$ cat src/rtl/fade_speed_ctrl_pkg.sv
// Shared constants for the smooth-fade LED path: speed word width, default
// speed limits, speed-control FSM encodings and the clamped step helper.
package fade_speed_ctrl_pkg;

    localparam int unsigned FADE_SPEED_W   = 16;
    localparam int unsigned SPEED_INIT_DEF = 200;
    localparam int unsigned SPEED_MIN_DEF  = 16;
    localparam int unsigned SPEED_MAX_DEF  = 4096;

    localparam logic [1:0] ST_IDLE      = 2'd0;
    localparam logic [1:0] ST_HOLD_UP   = 2'd1;
    localparam logic [1:0] ST_HOLD_DN   = 2'd2;
    localparam logic [1:0] ST_HOLD_BOTH = 2'd3;

    // One speed step in 17-bit arithmetic, clamped to [min, max]; a borrow
    // out of the subtraction means the result went below zero.
    function automatic logic [FADE_SPEED_W-1:0] step_speed(
        input logic [FADE_SPEED_W-1:0] cur,
        input logic                    dir_up,
        input logic [FADE_SPEED_W-1:0] step,
        input logic [FADE_SPEED_W-1:0] min_v,
        input logic [FADE_SPEED_W-1:0] max_v
    );
        logic [FADE_SPEED_W:0] w_sum;
        if (dir_up) begin
            w_sum = {1'b0, cur} + {1'b0, step};
        end else begin
            w_sum = {1'b0, cur} - {1'b0, step};
        end
        if (!dir_up && w_sum[FADE_SPEED_W]) begin
            return min_v;
        end else if (w_sum < {1'b0, min_v}) begin
            return min_v;
        end else if (w_sum > {1'b0, max_v}) begin
            return max_v;
        end else begin
            return w_sum[FADE_SPEED_W-1:0];
        end
    endfunction

endpackage

$ cat src/rtl/fade_speed_ctrl_btn_debounce.sv
// Button front end: polarity fix, 2-flop synchroniser and a counting
// debouncer. o_rise pulses for one cycle, aligned with o_level going high.
module btn_debounce #(
    parameter int unsigned DEBOUNCE_CYCLES = 12000,
    parameter int unsigned ACTIVE_LOW      = 1
) (
    input  logic i_clk,
    input  logic i_rst_n,
    input  logic i_raw,
    output logic o_level,
    output logic o_rise
);

    localparam int unsigned CNT_W = $clog2(DEBOUNCE_CYCLES);

    logic             w_pressed;
    logic [1:0]       r_sync;
    logic [CNT_W-1:0] r_cnt;
    logic             r_level;
    logic             r_rise;

    assign w_pressed = (ACTIVE_LOW != 0) ? ~i_raw : i_raw;

    // Two-stage synchroniser; reset loads the released (not pressed) level.
    always_ff @(posedge i_clk or negedge i_rst_n) begin
        if (!i_rst_n) begin
            r_sync <= '0;
        end else begin
            r_sync <= {r_sync[0], w_pressed};
        end
    end

    // Count consecutive samples that disagree with the accepted level and
    // flip the level once DEBOUNCE_CYCLES of them have been seen.
    always_ff @(posedge i_clk or negedge i_rst_n) begin
        if (!i_rst_n) begin
            r_cnt   <= '0;
            r_level <= 1'b0;
            r_rise  <= 1'b0;
        end else if (r_sync[1] == r_level) begin
            r_cnt  <= '0;
            r_rise <= 1'b0;
        end else if (r_cnt == CNT_W'(DEBOUNCE_CYCLES - 1)) begin
            r_cnt   <= '0;
            r_level <= ~r_level;
            r_rise  <= ~r_level;
        end else begin
            r_cnt  <= r_cnt + 1'b1;
            r_rise <= 1'b0;
        end
    end

    assign o_level = r_level;
    assign o_rise  = r_rise;

endmodule

$ cat src/rtl/fade_speed_ctrl.sv
// Speed control for the smooth-fade LED block: two debounced buttons step a
// 16-bit speed word up/down with auto-repeat; both held restores the default.
module fade_speed_ctrl
    import fade_speed_ctrl_pkg::*;
#(
    parameter int unsigned DEBOUNCE_CYCLES = 12000,
    parameter int unsigned REPEAT_DELAY    = 6000000,
    parameter int unsigned REPEAT_RATE     = 1200000,
    parameter int unsigned SPEED_INIT      = SPEED_INIT_DEF,
    parameter int unsigned SPEED_MIN       = SPEED_MIN_DEF,
    parameter int unsigned SPEED_MAX       = SPEED_MAX_DEF,
    parameter int unsigned STEP            = 16,
    parameter int unsigned BTN_ACTIVE_LOW  = 1
) (
    input  logic                    i_clk,
    input  logic                    i_rst_n,
    input  logic                    i_btn_up,
    input  logic                    i_btn_dn,
    output logic [FADE_SPEED_W-1:0] o_speed,
    output logic                    o_speed_upd,
    output logic [1:0]              o_btn_state
);

    localparam int unsigned REP_W = $clog2(REPEAT_DELAY + 1);

    localparam logic [FADE_SPEED_W-1:0] P_INIT = FADE_SPEED_W'(SPEED_INIT);
    localparam logic [FADE_SPEED_W-1:0] P_MIN  = FADE_SPEED_W'(SPEED_MIN);
    localparam logic [FADE_SPEED_W-1:0] P_MAX  = FADE_SPEED_W'(SPEED_MAX);
    localparam logic [FADE_SPEED_W-1:0] P_STEP = FADE_SPEED_W'(STEP);

    if (!(REPEAT_DELAY >= REPEAT_RATE && REPEAT_RATE >= 1 && DEBOUNCE_CYCLES >= 2))
    begin : g_bad_timing
        $error("fade_speed_ctrl: need REPEAT_DELAY >= REPEAT_RATE >= 1 and DEBOUNCE_CYCLES >= 2");
    end

    logic                    w_up_lvl;
    logic                    w_up_rise;
    logic                    w_dn_lvl;
    logic                    w_dn_rise;
    logic [1:0]              r_state;
    logic [1:0]              w_state_nxt;
    logic [REP_W-1:0]        r_rep;
    logic [REP_W-1:0]        w_rep_nxt;
    logic [FADE_SPEED_W-1:0] r_speed;
    logic [FADE_SPEED_W-1:0] w_speed_nxt;
    logic                    r_upd;

    btn_debounce #(
        .DEBOUNCE_CYCLES(DEBOUNCE_CYCLES),
        .ACTIVE_LOW     (BTN_ACTIVE_LOW)
    ) u_btn_up (
        .i_clk  (i_clk),
        .i_rst_n(i_rst_n),
        .i_raw  (i_btn_up),
        .o_level(w_up_lvl),
        .o_rise (w_up_rise)
    );

    btn_debounce #(
        .DEBOUNCE_CYCLES(DEBOUNCE_CYCLES),
        .ACTIVE_LOW     (BTN_ACTIVE_LOW)
    ) u_btn_dn (
        .i_clk  (i_clk),
        .i_rst_n(i_rst_n),
        .i_raw  (i_btn_dn),
        .o_level(w_dn_lvl),
        .o_rise (w_dn_rise)
    );

    // Next state, repeat timer and speed; the both-held check overrides
    // every state so a same-cycle double press goes straight to restore.
    always_comb begin
        w_state_nxt = r_state;
        w_rep_nxt   = r_rep;
        w_speed_nxt = r_speed;
        if (w_up_lvl && w_dn_lvl) begin
            w_state_nxt = ST_HOLD_BOTH;
            if (r_state != ST_HOLD_BOTH) begin
                w_speed_nxt = P_INIT;
            end
        end else begin
            case (r_state)
                ST_IDLE: begin
                    if (w_up_rise) begin
                        w_state_nxt = ST_HOLD_UP;
                        w_rep_nxt   = REP_W'(REPEAT_DELAY);
                        w_speed_nxt = step_speed(r_speed, 1'b1, P_STEP, P_MIN, P_MAX);
                    end else if (w_dn_rise) begin
                        w_state_nxt = ST_HOLD_DN;
                        w_rep_nxt   = REP_W'(REPEAT_DELAY);
                        w_speed_nxt = step_speed(r_speed, 1'b0, P_STEP, P_MIN, P_MAX);
                    end
                end
                ST_HOLD_UP, ST_HOLD_DN: begin
                    if ((r_state == ST_HOLD_UP) ? !w_up_lvl : !w_dn_lvl) begin
                        w_state_nxt = ST_IDLE;
                    end else if (r_rep == REP_W'(1)) begin
                        // Timer reaches zero on this edge: step and reload.
                        w_rep_nxt   = REP_W'(REPEAT_RATE);
                        w_speed_nxt = step_speed(r_speed, r_state == ST_HOLD_UP,
                                                 P_STEP, P_MIN, P_MAX);
                    end else begin
                        w_rep_nxt = r_rep - 1'b1;
                    end
                end
                ST_HOLD_BOTH: begin
                    if (!w_up_lvl && !w_dn_lvl) begin
                        w_state_nxt = ST_IDLE;
                    end
                end
                default: w_state_nxt = ST_IDLE;
            endcase
        end
    end

    // Register FSM, timer and speed; the update flag marks real value changes only.
    always_ff @(posedge i_clk or negedge i_rst_n) begin
        if (!i_rst_n) begin
            r_state <= ST_IDLE;
            r_rep   <= '0;
            r_speed <= P_INIT;
            r_upd   <= 1'b0;
        end else begin
            r_state <= w_state_nxt;
            r_rep   <= w_rep_nxt;
            r_speed <= w_speed_nxt;
            r_upd   <= (w_speed_nxt != r_speed);
        end
    end

    assign o_speed     = r_speed;
    assign o_speed_upd = r_upd;
    assign o_btn_state = {w_dn_lvl, w_up_lvl};

endmodule

$ cat config.mk
export PLATFORM = ihp-sg13g2
export DESIGN_NAME = fade_speed_ctrl
export DESIGN_NICKNAME = d
export VERILOG_FILES = /design/src/rtl/fade_speed_ctrl_pkg.sv /design/src/rtl/fade_speed_ctrl_btn_debounce.sv /design/src/rtl/fade_speed_ctrl.sv
export SDC_FILE = /design/constraint.sdc
export NUM_CORES = 1
export LEC_CHECK = 0
export BUFFER_PORTS_ARGS = -buffer_cell sg13g2_buf_2
export CAP_MARGIN = 20
export CELL_PAD_IN_SITES_DETAIL_PLACEMENT = 1
export CELL_PAD_IN_SITES_GLOBAL_PLACEMENT = 1
export CORE_MARGIN = 18
export CORE_UTILIZATION = 25
export CTS_BUF_LIST = sg13g2_buf_8
export DETAILED_ROUTE_END_ITERATION = 16
export MAX_ROUTING_LAYER = Metal4
export PLACE_DENSITY = 0.55
export SLEW_MARGIN = 30
export SYNTH_ARGS = -nofsm -noshare
export SYNTH_HDL_FRONTEND = slang
export SYNTH_SLANG_ARGS = --single-unit
$ cat constraint.sdc
create_clock -name i_clk -period 2.5 [get_ports i_clk]
set_input_delay 0.375 -clock i_clk [delete_from_list [all_inputs] [get_ports i_clk]]
set_output_delay 0.375 -clock i_clk [all_outputs]
set_load 0.02 [all_outputs]
Word level (Yosys, flattened, before mapping)
Cells that the tools add are included.
- bitwise operators: 7
- $lt $le $gt $ge: 6
- reductions and logical operators: 13
- add/sub/neg operators: 5
- muxes and demuxes: 40
- equal/unequal tests: 15
- operators by type and width (operator ; number):
    16-bit 2-to-1 mux ; 14
    23-bit 2-to-1 mux ; 4
    17-bit 2-to-1 mux ; 5
    14-bit 2-to-1 mux ; 4
    17-bit by 13-bit greater-than comparator with 1-bit output (second input constant) ; 3
    17-bit by 5-bit less-than comparator with 1-bit output (second input constant) ; 3
    23-bit one-hot mux with 2 select lines ; 1
    16-bit one-hot mux with 2 select lines ; 1
    14-bit by 1-bit adder with 14-bit output (second input constant) ; 2
    14-bit == test (second input constant) ; 2
    23-bit by 1-bit == test with 1-bit output (second input constant) ; 1
    23-bit by 1-bit subtractor with 23-bit output (second input constant) ; 1
    16-bit by 5-bit adder with 17-bit output (second input constant) ; 1
    16-bit by 5-bit subtractor with 17-bit output (second input constant) ; 1
    16-bit inequality test ; 1
    2-bit 2-to-1 mux ; 5
    1-bit NOT ; 7
    3-bit inequality test (second input constant) ; 2
    2-bit one-hot mux with 3 select lines ; 1
    1-bit 2-to-1 mux ; 5
    2-bit == test (second input constant) ; 2
    2-bit inequality test (second input constant) ; 2
    4-bit by 2-bit inequality test with 1-bit output (second input constant) ; 1
    2-bit AND reduction ; 2
    other kinds (10) ; 15
- output and inout bits: 19
- flip-flop bits (word level): 78

Depth between registers and ports, before layout
Gate-level depths: netlist of the first run.
- depth after elaboration: 15
- gate-level depth with buffers: 13
- mapped depth without buffers: 9

Cells and area by module
A second synthesis of the first run with hierarchy kept.
- cell total of the unflattened synthesis: 732
- area, all modules: 10283.1 um2
- by module, submodules not included (module ; times used ; sequential area each (um2) ; area each (um2) ; cells an instance):
    fade_speed_ctrl ; 1 ; 2057.5 ; 7242.1 ; 568
    btn_debounce ; 2 ; 881.8 ; 1520.5 ; 82

Worst setup path before layout of the first run
Ideal clock, no wire load.
- kind: reg2reg
- start: register r_speed[9] (netlist: o_speed[9])
- end: register r_upd (netlist: o_speed_upd)
- data arrival time: 1.705 ns
- stages on the path, launching flop included: 13
- path slack: 0.661 ns
- buffers on the path: 3
- clock period less this slack: 1.839 ns
- cell sequence: dfrbpq_1 buf_4 or4_1 buf_4 nor4_1 mux2_1 a21o_1 buf_8 a21o_2 o21ai_1 a21oi_1 nor4_2 nand4_1
- cells in the longest elaborated chain, start to end: 15
- elaborated cells between the ends (all ways): 30
- classes of those cells: add/sub: 2; order compare: 6; eq/ne: 1; mux: 20; reduce/logical: 1
- ends and longest elaborated chain (what ; RTL line ; source):
    from (decl) ; fade_speed_ctrl.sv:44 ; logic [FADE_SPEED_W-1:0] r_speed;
    from (signal assigned) ; fade_speed_ctrl.sv:126 ; r_speed <= w_speed_nxt;
    16-bit by 5-bit subtractor with 17-bit output / 16-bit by 5-bit adder with 17-bit output (equally long branches) ; fade_speed_ctrl_pkg.sv:28, fade_speed_ctrl_pkg.sv:26 ;
    17-bit 2-to-1 mux ; fade_speed_ctrl_pkg.sv:25 ; if (dir_up) begin
    17-bit 2-to-1 mux ; fade_speed_ctrl.sv:97 ; end else if (r_rep == REP_W'(1)) begin
    17-bit 2-to-1 mux ; fade_speed_ctrl.sv:95 ; if ((r_state == ST_HOLD_UP) ? !w_up_lvl : !w_dn_lvl) begin
    17-bit 2-to-1 mux ; fade_speed_ctrl.sv:82 ; case (r_state)
    17-bit 2-to-1 mux ; fade_speed_ctrl.sv:76 ; if (w_up_lvl && w_dn_lvl) begin
    17-bit by 13-bit greater-than comparator with 1-bit output ; fade_speed_ctrl_pkg.sv:34 ; end else if (w_sum > {1'b0, max_v}) begin
    16-bit 2-to-1 mux ; fade_speed_ctrl_pkg.sv:34 ;
    16-bit 2-to-1 mux ; fade_speed_ctrl_pkg.sv:32 ; end else if (w_sum < {1'b0, min_v}) begin
    16-bit 2-to-1 mux ; fade_speed_ctrl_pkg.sv:30 ; if (!dir_up && w_sum[FADE_SPEED_W]) begin
    16-bit 2-to-1 mux ; fade_speed_ctrl.sv:97 ;
    16-bit 2-to-1 mux ; fade_speed_ctrl.sv:95 ;
    16-bit one-hot mux with 2 select lines ; fade_speed_ctrl.sv:82 ;
    16-bit 2-to-1 mux ; fade_speed_ctrl.sv:76 ;
    16-bit inequality test * ; fade_speed_ctrl.sv:127 ; r_upd <= (w_speed_nxt != r_speed);
    to (signal assigned) ; fade_speed_ctrl.sv:127 ;
    to (decl) ; fade_speed_ctrl.sv:46 ; logic r_upd;
Mark *: on every way between the ends. The rest lies on a longest branch, timed or not. The select of a mux whose other input is x is not followed.
A chain may end at the register's enable or synchronous reset.

Worst setup path in the final report of the first run
- start: register r_state[0]
- end: register r_upd (netlist: o_speed_upd)
- cells in the longest elaborated chain, start to end: 15
- elaborated cells between the ends (all ways): 24
- classes of those cells: order compare: 2; eq/ne: 4; mux: 14; reduce/logical: 4
- ends and longest elaborated chain (what ; RTL line ; source):
    from (decl) ; fade_speed_ctrl.sv:40 ; logic [1:0] r_state;
    from (signal assigned) ; fade_speed_ctrl.sv:124 ; r_state <= w_state_nxt;
    2-bit by 1-bit == test with 1-bit output ; fade_speed_ctrl.sv:82, fade_speed_ctrl.sv:95, fade_speed_ctrl.sv:100 ;
    17-bit 2-to-1 mux ; fade_speed_ctrl_pkg.sv:25 ;
    17-bit 2-to-1 mux ; fade_speed_ctrl.sv:97 ;
    17-bit 2-to-1 mux ; fade_speed_ctrl.sv:95 ;
    17-bit 2-to-1 mux ; fade_speed_ctrl.sv:82 ;
    17-bit 2-to-1 mux ; fade_speed_ctrl.sv:76 ;
    17-bit by 13-bit greater-than comparator with 1-bit output ; fade_speed_ctrl_pkg.sv:34 ;
    16-bit 2-to-1 mux ; fade_speed_ctrl_pkg.sv:34 ;
    16-bit 2-to-1 mux ; fade_speed_ctrl_pkg.sv:32 ;
    16-bit 2-to-1 mux ; fade_speed_ctrl_pkg.sv:30 ;
    16-bit 2-to-1 mux ; fade_speed_ctrl.sv:97 ;
    16-bit 2-to-1 mux ; fade_speed_ctrl.sv:95 ;
    16-bit one-hot mux with 2 select lines ; fade_speed_ctrl.sv:82 ;
    16-bit 2-to-1 mux * ; fade_speed_ctrl.sv:76 ;
    16-bit inequality test * ; fade_speed_ctrl.sv:127 ;
Marked as above.

==> results of run 1 <==
## sequential cells by signal (all words and copies together) (netlist names)
signal,count
r_state,2
u_btn_up.o_level,1
o_speed,16
u_btn_dn.o_rise,1
u_btn_up.o_rise,1
r_rep,23
u_btn_up.r_sync,2
u_btn_dn.o_level,1
u_btn_dn.r_sync,2
u_btn_dn.r_cnt,14
u_btn_up.r_cnt,14
o_speed_upd,1
## area by class of cell
type,count,area share (%)
Inverter,30,1.61
Multi-Input combinational cell,516,50.9
Timing Repair Buffer,73,5.66
Sequential cell,78,37.7
Clock buffer,17,3.96
Clock inverter,2,0.108
## cell families (layout without fill, tap and decap cells)
kind of cell           Yosys count  in the layout  share of synthesized area (%)
buffers and inverters           82            122                           7.86
AND/OR/NAND/NOR                340            340                           32.1
XOR/XNOR                        42             42                           6.26
flip-flops                      78             78                           39.2
AO/OA/AOI/OAI                  125            125                           12.8
multiplexers                     9              9                           1.68
## path summary, 6_finish.rpt
path | startpoint | to | slack (ns)
worst max-delay path | r_state[0]$_DFFE_PN0P_ | o_speed_upd$_DFF_PN0_ | 0.44
worst min-delay path | u_btn_up.r_sync[0]$_DFF_PN0_ | u_btn_up.r_sync[1]$_DFF_PN0_ | 0.19
worst max register to register | r_state[0]$_DFFE_PN0P_ | o_speed_upd$_DFF_PN0_ | 0.44
worst min register to register | u_btn_up.r_sync[0]$_DFF_PN0_ | u_btn_up.r_sync[1]$_DFF_PN0_ | 0.19
max in group asynchronous | i_rst_n | u_btn_up.r_cnt[9]$_DFF_PN0_ | 1.49
min in group asynchronous | i_rst_n | u_btn_dn.r_cnt[12]$_DFF_PN0_ | 0.40
## critical path, stage by stage, from the launching register on
cell and delay (ns):
sg13g2_dfrbpq_1 0.27, sg13g2_buf_2 0.19, sg13g2_nand2b_1 0.17, sg13g2_buf_1 0.21, sg13g2_nand3_1 0.08, sg13g2_mux2_1 0.11
sg13g2_a21o_1 0.21, sg13g2_and2_2 0.18, sg13g2_o21ai_1 0.13, sg13g2_and3_1 0.12, sg13g2_nor4_2 0.14, sg13g2_nand4_1 0.12
## cell usage in the layout, fill, tap and decap left out, drive strengths merged, types with 12 or more instances in the layout
cell / synthesis / final
nand2: 62 / 62
and2: 22 / 22
nor2b: 15 / 15
xnor2: 25 / 25
o21ai: 64 / 64
nand4: 13 / 13
xor2: 17 / 17
nor3: 34 / 34
a21o: 12 / 12
nand3: 27 / 27
nand2b: 19 / 19
a21oi: 30 / 30
dfrbpq: 78 / 78
nor4: 21 / 21
buf: 52 / 90
inv: 30 / 32
nor2: 87 / 87
## per-layer routing
metal   vias up  wire [um]
Metal2     2376      12100
Metal5        -          0
Metal4        0        545
Metal3       82      10700
Metal1     2453          -
## cells in the mapped netlist (6+ instances only)
cell	number	area [um2]
sg13g2_nor2_1	87	631
sg13g2_dfrbpq_1	78	3820
sg13g2_o21ai_1	64	581
sg13g2_nand2_1	59	428
sg13g2_inv_1	30	163
sg13g2_a21oi_1	29	263
sg13g2_nor3_1	29	263
sg13g2_nand3_1	27	245
sg13g2_xnor2_1	25	363
sg13g2_buf_1	24	174
sg13g2_and2_1	21	191
sg13g2_nand2b_1	18	163
sg13g2_xor2_1	17	247
sg13g2_nor4_1	16	174
sg13g2_nor2b_1	15	136
sg13g2_nand4_1	13	142
sg13g2_a21o_1	11	140
sg13g2_buf_2	11	99.8
sg13g2_a22oi_1	10	108
sg13g2_or3_1	10	127
sg13g2_a221oi_1	9	131
sg13g2_buf_8	9	212
sg13g2_mux2_1	9	163
sg13g2_buf_4	8	116
sg13g2_or4_1	8	116
sg13g2_or2_1	7	63.5
sg13g2_nand3b_1	6	76.2
## where the power goes
| group | switching [mW] | internal [mW] | total [mW] |
|---|---|---|---|
| logic | 0.0250 | 0.00945 | 0.0345 |
| registers | 0.00553 | 1.70 | 1.70 |
| clock network | 0.334 | 0.497 | 0.832 |
==> results.txt, run 1 <==
----------------------------------------------------
[Floorplanning]
  Area of the core region ... 37900 um2
  Chip width ... roughly 230 um
  Number of placement rows ... 51
  Tap cell count ... 0
  Starting density of the core ... between 20% and 30%
  IO Pins ... 23
  DIE AREA ... about 54000 um2
  Overall die height ... approximately 230 um

[Worst setup path]
  Top fanout value on the critical path ... 8
  Kind of capture point of the worst setup path ... register
  Critical path class ... register to register
  Startpoint kind of the worst setup timing path ... register
  Crit path arrival time ... around 2.2 ns
  FF-to-FF path depth ... 11
  Required time of the critical path ... about 2.6 ns

[CTS]
  Total clock sinks ... between 70 and 80
  Clock-pin slew reported for the worst setup and hold paths after clock tree synthesis ... ~0.03 ns
  Number of buffers on the longest clock path ... 2
  Skew-Pair Late Insertion Delay ... around 0.23 ns
  Number of buffers added by the clock tree synthesis step ... 17
  Clk root buf ... sg13g2_buf_8
  Number of hold buffers added after cts ... 0
  CTS-repair resized insts ... 0
  Level count of the clock H-tree ... 4
  TritonCTS clock tree ... done
  Postcts setup bufs ... 0

[Timing]
  Fin. Hold Viols ... 0
  RSZ-0062 raised after global routing ... no
  Share of the clock period used by the worst path ... slightly above 80%
  Maximum clock rate ... ~490 MHz
  Number of setup violations in the final report ... 0
  Time the worst path needs with I/O delays and setup ... between 2 and 2.5 ns
  Max-fanout violation count ... 1
  Max-slew headroom ... 83.4%
  Total Neg Setup Slack ... 0 ns
  Worst clock skew on the final layout ... between 0.006 and 0.007 ns
  Fin. max-slew vios ... 0
  Final critical-path setup slack ... 0.443 ns
  Slew at the pin closest to its max-slew limit ... around 0.42 ns
  Final hold slack ... just under 0.2 ns

[Routing]
  Per-cell via count in the routed design ... 6.86
  Number of DRC violations after detailed routing ... 0
  Initial detailed-routing violation count ... around 270
  Post-DR wirelength/cell ... about 33 um
  Total number of vias ... 4911
  Total iterations of the first detailed-routing run ... 4
  Number of nets with antenna violations after routing ... 0
  Wire length after detailed routing ... 23300 um

[Final layout]
  Total of fill cells in the finished design ... about 2.8k
  Sequential Area ... 3820 um2
  Design Area, Final ... roughly 10000 um2
  Fraction of layout cells with a size suffix above 1 ... 8.38%
  Final design utilization ... 26.7%
  Antenna diode count ... 0
  Number of standard cells in the layout, taps in and fillers out ... between 700 and 800
  Synthesis-to-layout area growth ... 3.93%
  Multi-input logic area ... about 5200 um2
  Number of nets in the finished design ... 720

[Yosys]
  Dominant synthesized flop cell ... sg13g2_dfrbpq_1
  Seq/Total Area, Yosys ... about two fifths
  Synthesized instance count ... approximately 680
  Syn avg cell area ... 14.4 um2
  Synthesis Warnings ... 1
  Post-synth design cell area ... 9740 um2
  Seq cells post-synth ... between 70 and 80
  Net count after synthesis ... ~700
  Netlist cell types ... 37

[Outcome]
  Violated checks ... max-fanout violations
  Outcome ... finished with violations

[Hold path]
  Worst Hold Path Cells ... 0
  Hold crit path type ... register to register

[Placed design]
  IO Port Bufs ... 22
  Placed insts ... approximately 700
  Placer Congestion ... just over 0.6
  Dpl ws ... about 0.47 ns
  Placed wire-length estimate ... 18500 um
  Standard cell area after detailed placement ... around 9700 um2

[Flow run]
  Max cap viols ... 0

[Global routing]
  Antenna violations before repair ... 0
  Fraction of Metal3 tracks used by global routing ... around a tenth
  Global-route total usage across every layer ... under 10%
  Metal2 capacity usage during global routing ... 14.0%
  Most heavily used metal layer in global routing ... Metal2
  Vias in the first global route ... between 5k and 6k
  Metal4 usage ... 0%
  First-pass GRT wire length ... about 37000 um
  Pin count of the biggest net entering global routing ... 17
  Sum of overflow across all layers after global routing ... 0

[Power]
  Overall power ... approximately 2.6 mW
  Cell area power density ... between 200 and 300 nW/um2
  Peak ir drop on the vdd network ... between 6000 and 7000 uV
  Static Leak ... roughly 1700 nW

----------------------------------------------------
No activity file was read; power rests on OpenSTA's default activity.
==> inputs of run 2 (changes only) <==
ABC_AREA = 1   (was not set)
clock period = 2.15 ns   (was 2.5 ns; I/O delays follow)
==> run 2 against run 1 <==
Against the previous run:
- the run still ends with max-fanout violations unresolved
- clock power increased by 19%
- power up 17%
- largest cell class unchanged
- cell count up 7.4%
- first-iteration DRC count shrank 48%
- largest power group unchanged
- via count decreased by 5.0%
- die area fell by 6.6%
- routed wire length fell by 13%
- critical endpoint unchanged
- synthesized cell count stayed put
- non-clock buffer count grew 18
- worst hold slack improved by 0.0028 ns
==> results.txt, run 2 <==
----------------------------------------------------
[Outcome]
  Outcome ... finished with violations
  Violated checks ... max-fanout violations

[Timing]
  Max-fanout violation count ... 1
  Final hold slack ... around 0.20 ns
  Time the worst path needs with I/O delays and setup ... between 2 and 2.5 ns
  Total Neg Setup Slack ... 0 ns
  Share of the clock period used by the worst path ... between 90% and 100%
  Worst clock skew on the final layout ... between 0.009 and 0.01 ns
  Fin. Hold Viols ... 0
  RSZ-0062 raised after global routing ... yes
  Slew at the pin closest to its max-slew limit ... about 0.27 ns
  Maximum clock rate ... around 490 MHz
  Number of setup violations in the final report ... 0
  Max-slew headroom ... about nine tenths
  Fin. max-slew vios ... 0

[Worst setup path]
  Slowest cell on the critical path ... sg13g2_dfrbpq_2
  Cell chain of the critical path ... inv_8 > nand3_1 > nor3_2 > buf_2 > nand2_1 > xnor2_1 > nor2_1 > a21oi_2 > nand3_1 > nand2_2 > buf_1 > nand3_1 > nand2_2 > nand2_2 > nand2_1 > a21oi_1 > nor2_2 > nor2b_2 > nand2_2
  Top fanout value on the critical path ... 8
  Count of buffering cells on the critical path with inverters included ... 3
  Most frequent CP cell ... sg13g2_nand2_2
  Reg-to-reg critical path startpoint ... o_speed[8]$_DFF_PN0_
  Largest incremental delay on the critical path ... 0.21 ns
  R2R Path End ... o_speed_upd$_DFF_PN0_
  Kind of capture point of the worst setup path ... register
  Required time of the critical path ... about 2.3 ns
  CP top delay family ... simple AND/OR/NAND/NOR gates
  Startpoint kind of the worst setup timing path ... register
  Critical path class ... register to register
  R2R setup slack ... about 0.11 ns
  Crit path arrival time ... around 2.2 ns
  FF-to-FF path depth ... 19

[Global routing]
  Pin count of the biggest net entering global routing ... 17
  Global-route total usage across every layer ... 7.46%
  Most heavily used metal layer in global routing ... Metal2
  First-pass GRT wire length ... 32100 um
  Antenna violations before repair ... 0
  Vias in the first global route ... approximately 5k
  Metal2 capacity usage during global routing ... between 10% and 20%
  Fraction of Metal3 tracks used by global routing ... under 10%
  Sum of overflow across all layers after global routing ... 0
  Metal4 usage ... 0%

[Power]
  Static Leak ... roughly 1500 nW
  Peak ir drop on the vdd network ... 10500 uV
  Cell area power density ... approximately 300 nW/um2

[CTS]
  Number of buffers on the longest clock path ... 2
  Number of buffers added by the clock tree synthesis step ... 17
  TritonCTS clock tree ... done
  Total clock sinks ... 78
  Level count of the clock H-tree ... 4
  Skew-Pair Late Insertion Delay ... roughly 0.24 ns
  Clock-pin slew reported for the worst setup and hold paths after clock tree synthesis ... about 0.03 ns
  Clk root buf ... sg13g2_buf_8

[Final layout]
  Most common library cell in the layout ignoring fill and taps ... sg13g2_nand2_1
  Final design utilization ... 28.3%
  Fraction of layout cells with a size suffix above 1 ... 17.7%
  Sequential Area ... between 3000 and 4000 um2
  Total of fill cells in the finished design ... roughly 2.7k
  Commonest cells after routing, fill and taps aside ... 106 x sg13g2_nand2_1, 84 x sg13g2_nor2_1, 81 x sg13g2_inv_1, 74 x sg13g2_dfrbpq_1, 62 x sg13g2_buf_1
  Max FFs per register ... 23
  Design Area, Final ... ~9900 um2
  Multi-input logic area ... roughly 4400 um2
  Synthesis-to-layout area growth ... 10.2%
  Number of nets in the finished design ... 773
  Antenna diode count ... 0
  Most flops, register ... r_rep

[Flow run]
  Max cap viols ... 0

[Hold path]
  End of the worst hold path ... u_btn_up.r_sync[1]$_DFF_PN0_
  Worst Hold Path Cells ... 0
  Hold crit path type ... register to register
  Beginning of the worst hold path ... u_btn_up.r_sync[0]$_DFF_PN0_

[Routing]
  Wire length after detailed routing ... just over 20000 um
  Detail Route Metal3 WL ... roughly 9000 um
  Per-cell via count in the routed design ... between 6 and 7
  Total iterations of the first detailed-routing run ... 4
  Number of nets with antenna violations after routing ... 0
  Total number of vias ... 4667
  Metal2 WL ... between 10000 and 15000 um
  Routed length on Metal4 ... between 150 and 200 um
  Post-DR wirelength/cell ... about 26 um
  Initial detailed-routing violation count ... about 140
  Number of DRC violations after detailed routing ... 0

[Floorplanning]
  Area of the core region ... approximately 35000 um2
  DIE AREA ... around 51000 um2
  Tap cell count ... 0
  IO Pins ... 23
  Overall die height ... between 200 and 250 um
  Chip width ... 226 um
  Starting density of the core ... between 20 and 30%
  Number of placement rows ... 49

[Yosys]
  Synthesized instance count ... around 680
  Seq cells post-synth ... ~80
  Biggest area contributors in the synthesized netlist ... sg13g2_dfrbpq_1 43%, sg13g2_nand2_1 8.6%, sg13g2_nor2_1 7.1%
  Syn avg cell area ... 13.3 um2
  Net count after synthesis ... 680
  Synthesis Warnings ... 1
  Post-synth design cell area ... approximately 9000 um2
  Seq/Total Area, Yosys ... ~43%
  Cell type with the largest total area after synthesis ... sg13g2_dfrbpq_1
  Post-synth top cells ... 107 x sg13g2_nand2_1, 88 x sg13g2_nor2_1, 80 x sg13g2_inv_1
  Dominant synthesized flop cell ... sg13g2_dfrbpq_1
  Top-count cell post-synth ... sg13g2_nand2_1
  Area fraction of the dominant cell type after synthesis ... between 40% and 50%
  Netlist cell types ... 34

[Placed design]
  IO Port Bufs ... 22
  Placed wire-length estimate ... between 15000 and 20000 um
  Placer Congestion ... 0.560
  Standard cell area after detailed placement ... between 9000 and 10000 um2

----------------------------------------------------
run 2: cell count changes after synthesis, sizes merged, moves of 18 or more:
| cell | delta |
|---|---|
| xnor2 | -18 |
| inv | +63 |
| and2 | -20 |
| nand2 | +84 |
| nand3 | +22 |
| o21ai | -25 |
| buf | -35 |
run 2: layout make-up:
type                            instances  share of cell area, %
Sequential cell                        78                   38.7
Timing Repair Buffer                   91                   7.41
Clock inverter                          2                  0.110
Inverter                               93                   5.52
Clock buffer                           17                   4.05
Multi-Input combinational cell        488                   44.2
run 2: layer usage:
metal,up-vias,share of wire [%]
Metal1,2433,-
Metal2,2198,55
Metal3,36,44
Metal4,0,0.79
Metal5,-,0
run 2: cell families after synthesis:
| group | share of synthesized area (%) |
|---|---|
| and+or+nand+nor | 38.1 |
| buffers and inverters | 9.05 |
| AOI/OAI and AO/OA | 8.85 |
| DFF | 42.5 |
| xor gates and xnor gates | 1.45 |
run 2: metrics by stage:
stage | setup slack, ns | cells | total power [mW]
after floorplan | 0.335 | 676 | 2.00
after global placement | 0.0519 | 729 | 2.03
after detailed placement | 0.00256 | 729 | 2.03
after CTS | 0.0138 | 748 | 3.04
after global routing | -0.0752 | 769 | 3.09
final | 0.110 | 769 | 3.00
run 2: report_power, final:
part | total, mW | internal, mW | switching, mW
clock network | 0.989 | 0.578 | 0.410
registers | 1.98 | 1.97 | 0.00357
logic | 0.0386 | 0.00899 | 0.0295
total | 3.00 | 2.56 | 0.443
run 2: what timing repair did:
action / in CTS / in global routing
resized for setup: 1 / 14
pin swaps: 0 / 12
setup endpoints to repair: 1 / 2
setup buffers: 0 / 21
hold buffers: 0 / 0
run 2: worst max path at each step:
stage	start	to	slack (ns)	cells past startpoint
after floorplan	o_speed[4]$_DFF_PN0_	o_speed_upd$_DFF_PN0_	0.34	19
final	o_speed[8]$_DFF_PN0_	o_speed_upd$_DFF_PN0_	0.11	19
after detailed placement	o_speed[8]$_DFF_PN0_	o_speed_upd$_DFF_PN0_	0.003	20
after global placement	o_speed[8]$_DFF_PN0_	o_speed_upd$_DFF_PN0_	0.05	20
after global routing	o_speed[8]$_DFF_PN0_	o_speed_upd$_DFF_PN0_	-0.08	20
after CTS	o_speed[5]$_DFF_PN0_	o_speed_upd$_DFF_PN0_	0.01	19
==> inputs of run 3 (changes only) <==
CORE_UTILIZATION = 45   (was 25)
PLACE_DENSITY = 0.85   (was 0.55)
==> run 3 against run 2 <==
Against the previous run:
- the flow still finishes with violations (max-fanout violations)
- critical path type unchanged
- highest routed layer unchanged
- die area is 38% lower
- clock power is 2.3% lower
- critical endpoint unchanged
- clock skew is 0.0019 ns lower
- fmax is 1.1% lower
==> results.txt, run 3 (synthesis results as in run 2) <==
----------------------------------------------------
[Outcome]
  Outcome ... finished with violations
  Violated checks ... max-fanout violations

[Worst setup path]
  Largest incremental delay on the critical path ... between 0.2 and 0.25 ns
  Required time of the critical path ... 2.26 ns
  Top fanout value on the critical path ... 8
  Slowest cell on the critical path ... sg13g2_dfrbpq_1
  Most frequent CP cell ... sg13g2_nand2_2
  Reg-to-reg critical path startpoint ... o_speed[8]$_DFF_PN0_
  Critical path class ... register to register
  Startpoint kind of the worst setup timing path ... register
  Kind of capture point of the worst setup path ... register
  Cell chain of the critical path ... inv_8 > nand3_1 > buf_4 > nor3_2 > inv_1 > o21ai_1 > nand2_2 > nand2_2 > nand2_2 > nor2b_2 > inv_2 > nand2_2 > buf_1 > nand3_1 > nand2_1 > nand2_2 > nand2_2 > nand2_1 > nand2_1 > nand2_2 > nor2_2 > nand2_2
  Crit path launch ... o_speed[8]$_DFF_PN0_
  Crit path arrival time ... 2.18 ns

[Timing]
  Number of setup violations in the final report ... 0
  Final hold slack ... 0.192 ns
  Final critical-path setup slack ... slightly below 0.09 ns
  Slew at the pin closest to its max-slew limit ... slightly below 0.3 ns
  Max-fanout violation count ... 1
  Time the worst path needs with I/O delays and setup ... between 2 and 2.5 ns
  Maximum clock rate ... between 400 and 500 MHz
  Share of the clock period used by the worst path ... 96.0%
  Fin. max-slew vios ... 0
  Max-slew headroom ... 88.3%
  Total Neg Setup Slack ... 0 ns
  Worst clock skew on the final layout ... around 0.0078 ns
  Fin. Hold Viols ... 0

[Global routing]
  Global-route total usage across every layer ... 11.3%
  Antenna violations before repair ... 0
  First-pass GRT wire length ... between 30000 and 40000 um
  Vias in the first global route ... just under 5k
  Pin count of the biggest net entering global routing ... 17
  Sum of overflow across all layers after global routing ... 0

[CTS]
  Clock-pin slew reported for the worst setup and hold paths after clock tree synthesis ... 0.03 ns
  Number of buffers on the longest clock path ... 2
  Level count of the clock H-tree ... 4
  Number of buffers added by the clock tree synthesis step ... 17
  Number of hold buffers added after cts ... 0
  Skew-Pair Late Insertion Delay ... 0.23 ns
  Total clock sinks ... 78
  TritonCTS clock tree ... done
  Clk root buf ... sg13g2_buf_8

[Hold path]
  Beginning of the worst hold path ... u_btn_up.r_sync[0]$_DFF_PN0_
  Hold crit path type ... register to register

[Final layout]
  Design Area, Final ... 9850 um2
  Number of nets in the finished design ... ~760
  Commonest cells after routing, fill and taps aside ... 104 x sg13g2_nand2_1, 82 x sg13g2_nor2_1, 80 x sg13g2_inv_1, 74 x sg13g2_dfrbpq_1, 51 x sg13g2_buf_1
  Fraction of layout cells with a size suffix above 1 ... between 10% and 20%
  Total of fill cells in the finished design ... 1467
  Synthesis-to-layout area growth ... 9.70%
  Most common library cell in the layout ignoring fill and taps ... sg13g2_nand2_1
  Antenna diode count ... 0
  Max FFs per register ... 23
  Most flops, register ... r_rep

[Floorplanning]
  DIE AREA ... 31400 um2
  Chip width ... around 180 um
  IO Pins ... 23
  Tap cell count ... 0
  Overall die height ... 177 um
  Area of the core region ... slightly below 20000 um2
  Number of placement rows ... 37
  Starting density of the core ... between 40 and 50%

[Power]
  Cell area power density ... between 300 and 400 nW/um2
  Static Leak ... 572 nW
  Peak ir drop on the vdd network ... 3410 uV
  Overall power ... 2.98 mW

[Placed design]
  Placer Congestion ... approximately 0.6
  Dpl ws ... -0.0245 ns
  Placed wire-length estimate ... 14500 um
  Standard cell area after detailed placement ... a little over 9000 um2
  IO Port Bufs ... 22

[Routing]
  Number of DRC violations after detailed routing ... 0
  Number of nets with antenna violations after routing ... 0
  Per-cell via count in the routed design ... roughly 6
  Wire length after detailed routing ... approximately 19000 um
  Total iterations of the first detailed-routing run ... 4
  Total number of vias ... ~4.7k
  Post-DR wirelength/cell ... approximately 25 um
  Initial detailed-routing violation count ... 280

[Flow run]
  Max cap viols ... 0

----------------------------------------------------
-- run 3: cell types whose count changed in the layout (fill, tap and decap cells not counted) --
cell            before  now
sg13g2_inv_2        12   13
sg13g2_nor2_1       84   82
sg13g2_inv_1        81   80
sg13g2_nand2_1     106  104
sg13g2_buf_4         1    4
sg13g2_buf_8        18   17
sg13g2_nor2_2       19   21
sg13g2_nand2_2      40   42
sg13g2_buf_1        62   51
-- run 3: critical path, delay by kind of cell (launching register included) --
family                 cells  cell delay [ns]
AOI/OAI and AO/OA          1             0.15
DFF                        1             0.22
and+or+nand+nor           16             1.21
buffers and inverters      5             0.37
-- run 3: cell type report --
type	instances	area, um2	area share, %
multi-input combinational	488	4390	44.6
sequential	78	3830	38.9
timing repair buffer	82	673	6.83
inverter	93	548	5.56
clock buffer	17	401	4.07
clock inverter	2	10.9	0.110
-- run 3: through the flow --
step | instances | utilization (%)
finish | 760 | 50.1
global route | 760 | 50.1
CTS | 737 | 48.8
detailed placement | 717 | 46.6
global placement | 717 | 46.6
floorplan | 676 | -
-- run 3: repair_timing --
action,in CTS,in global routing
setup endpoints to repair,1,3
setup buffers,1,23
pin swaps,1,12
resized for setup,0,21
-- run 3: path summary, 6_finish.rpt --
path,to,slack [ns],depth (start not counted)
max in group asynchronous,o_speed[4]$_DFF_PN0_,1.28,3
hold reg to reg,u_btn_up.r_sync[1]$_DFF_PN0_,0.19,0
hold / removal,u_btn_up.r_sync[1]$_DFF_PN0_,0.19,0
min in group asynchronous,o_speed[1]$_DFF_PN0_,0.45,2
setup reg to reg,o_speed_upd$_DFF_PN0_,0.09,22
setup / recovery,o_speed_upd$_DFF_PN0_,0.09,22
-- run 3: routing by layer --
metal   routed length [um]  global-route usage, %  up-vias
Metal1                   -                      -     2410
Metal2               10200                   21.2     2157
Metal3                7820                   12.4       89
Metal4                 589                 0.0722        0
Metal5                   0                      -        -
-- run 3: power breakdown --
part	switching [mW]	internal [mW]
logic	0.0288	0.00905
registers	0.00366	1.97
clock network	0.389	0.577
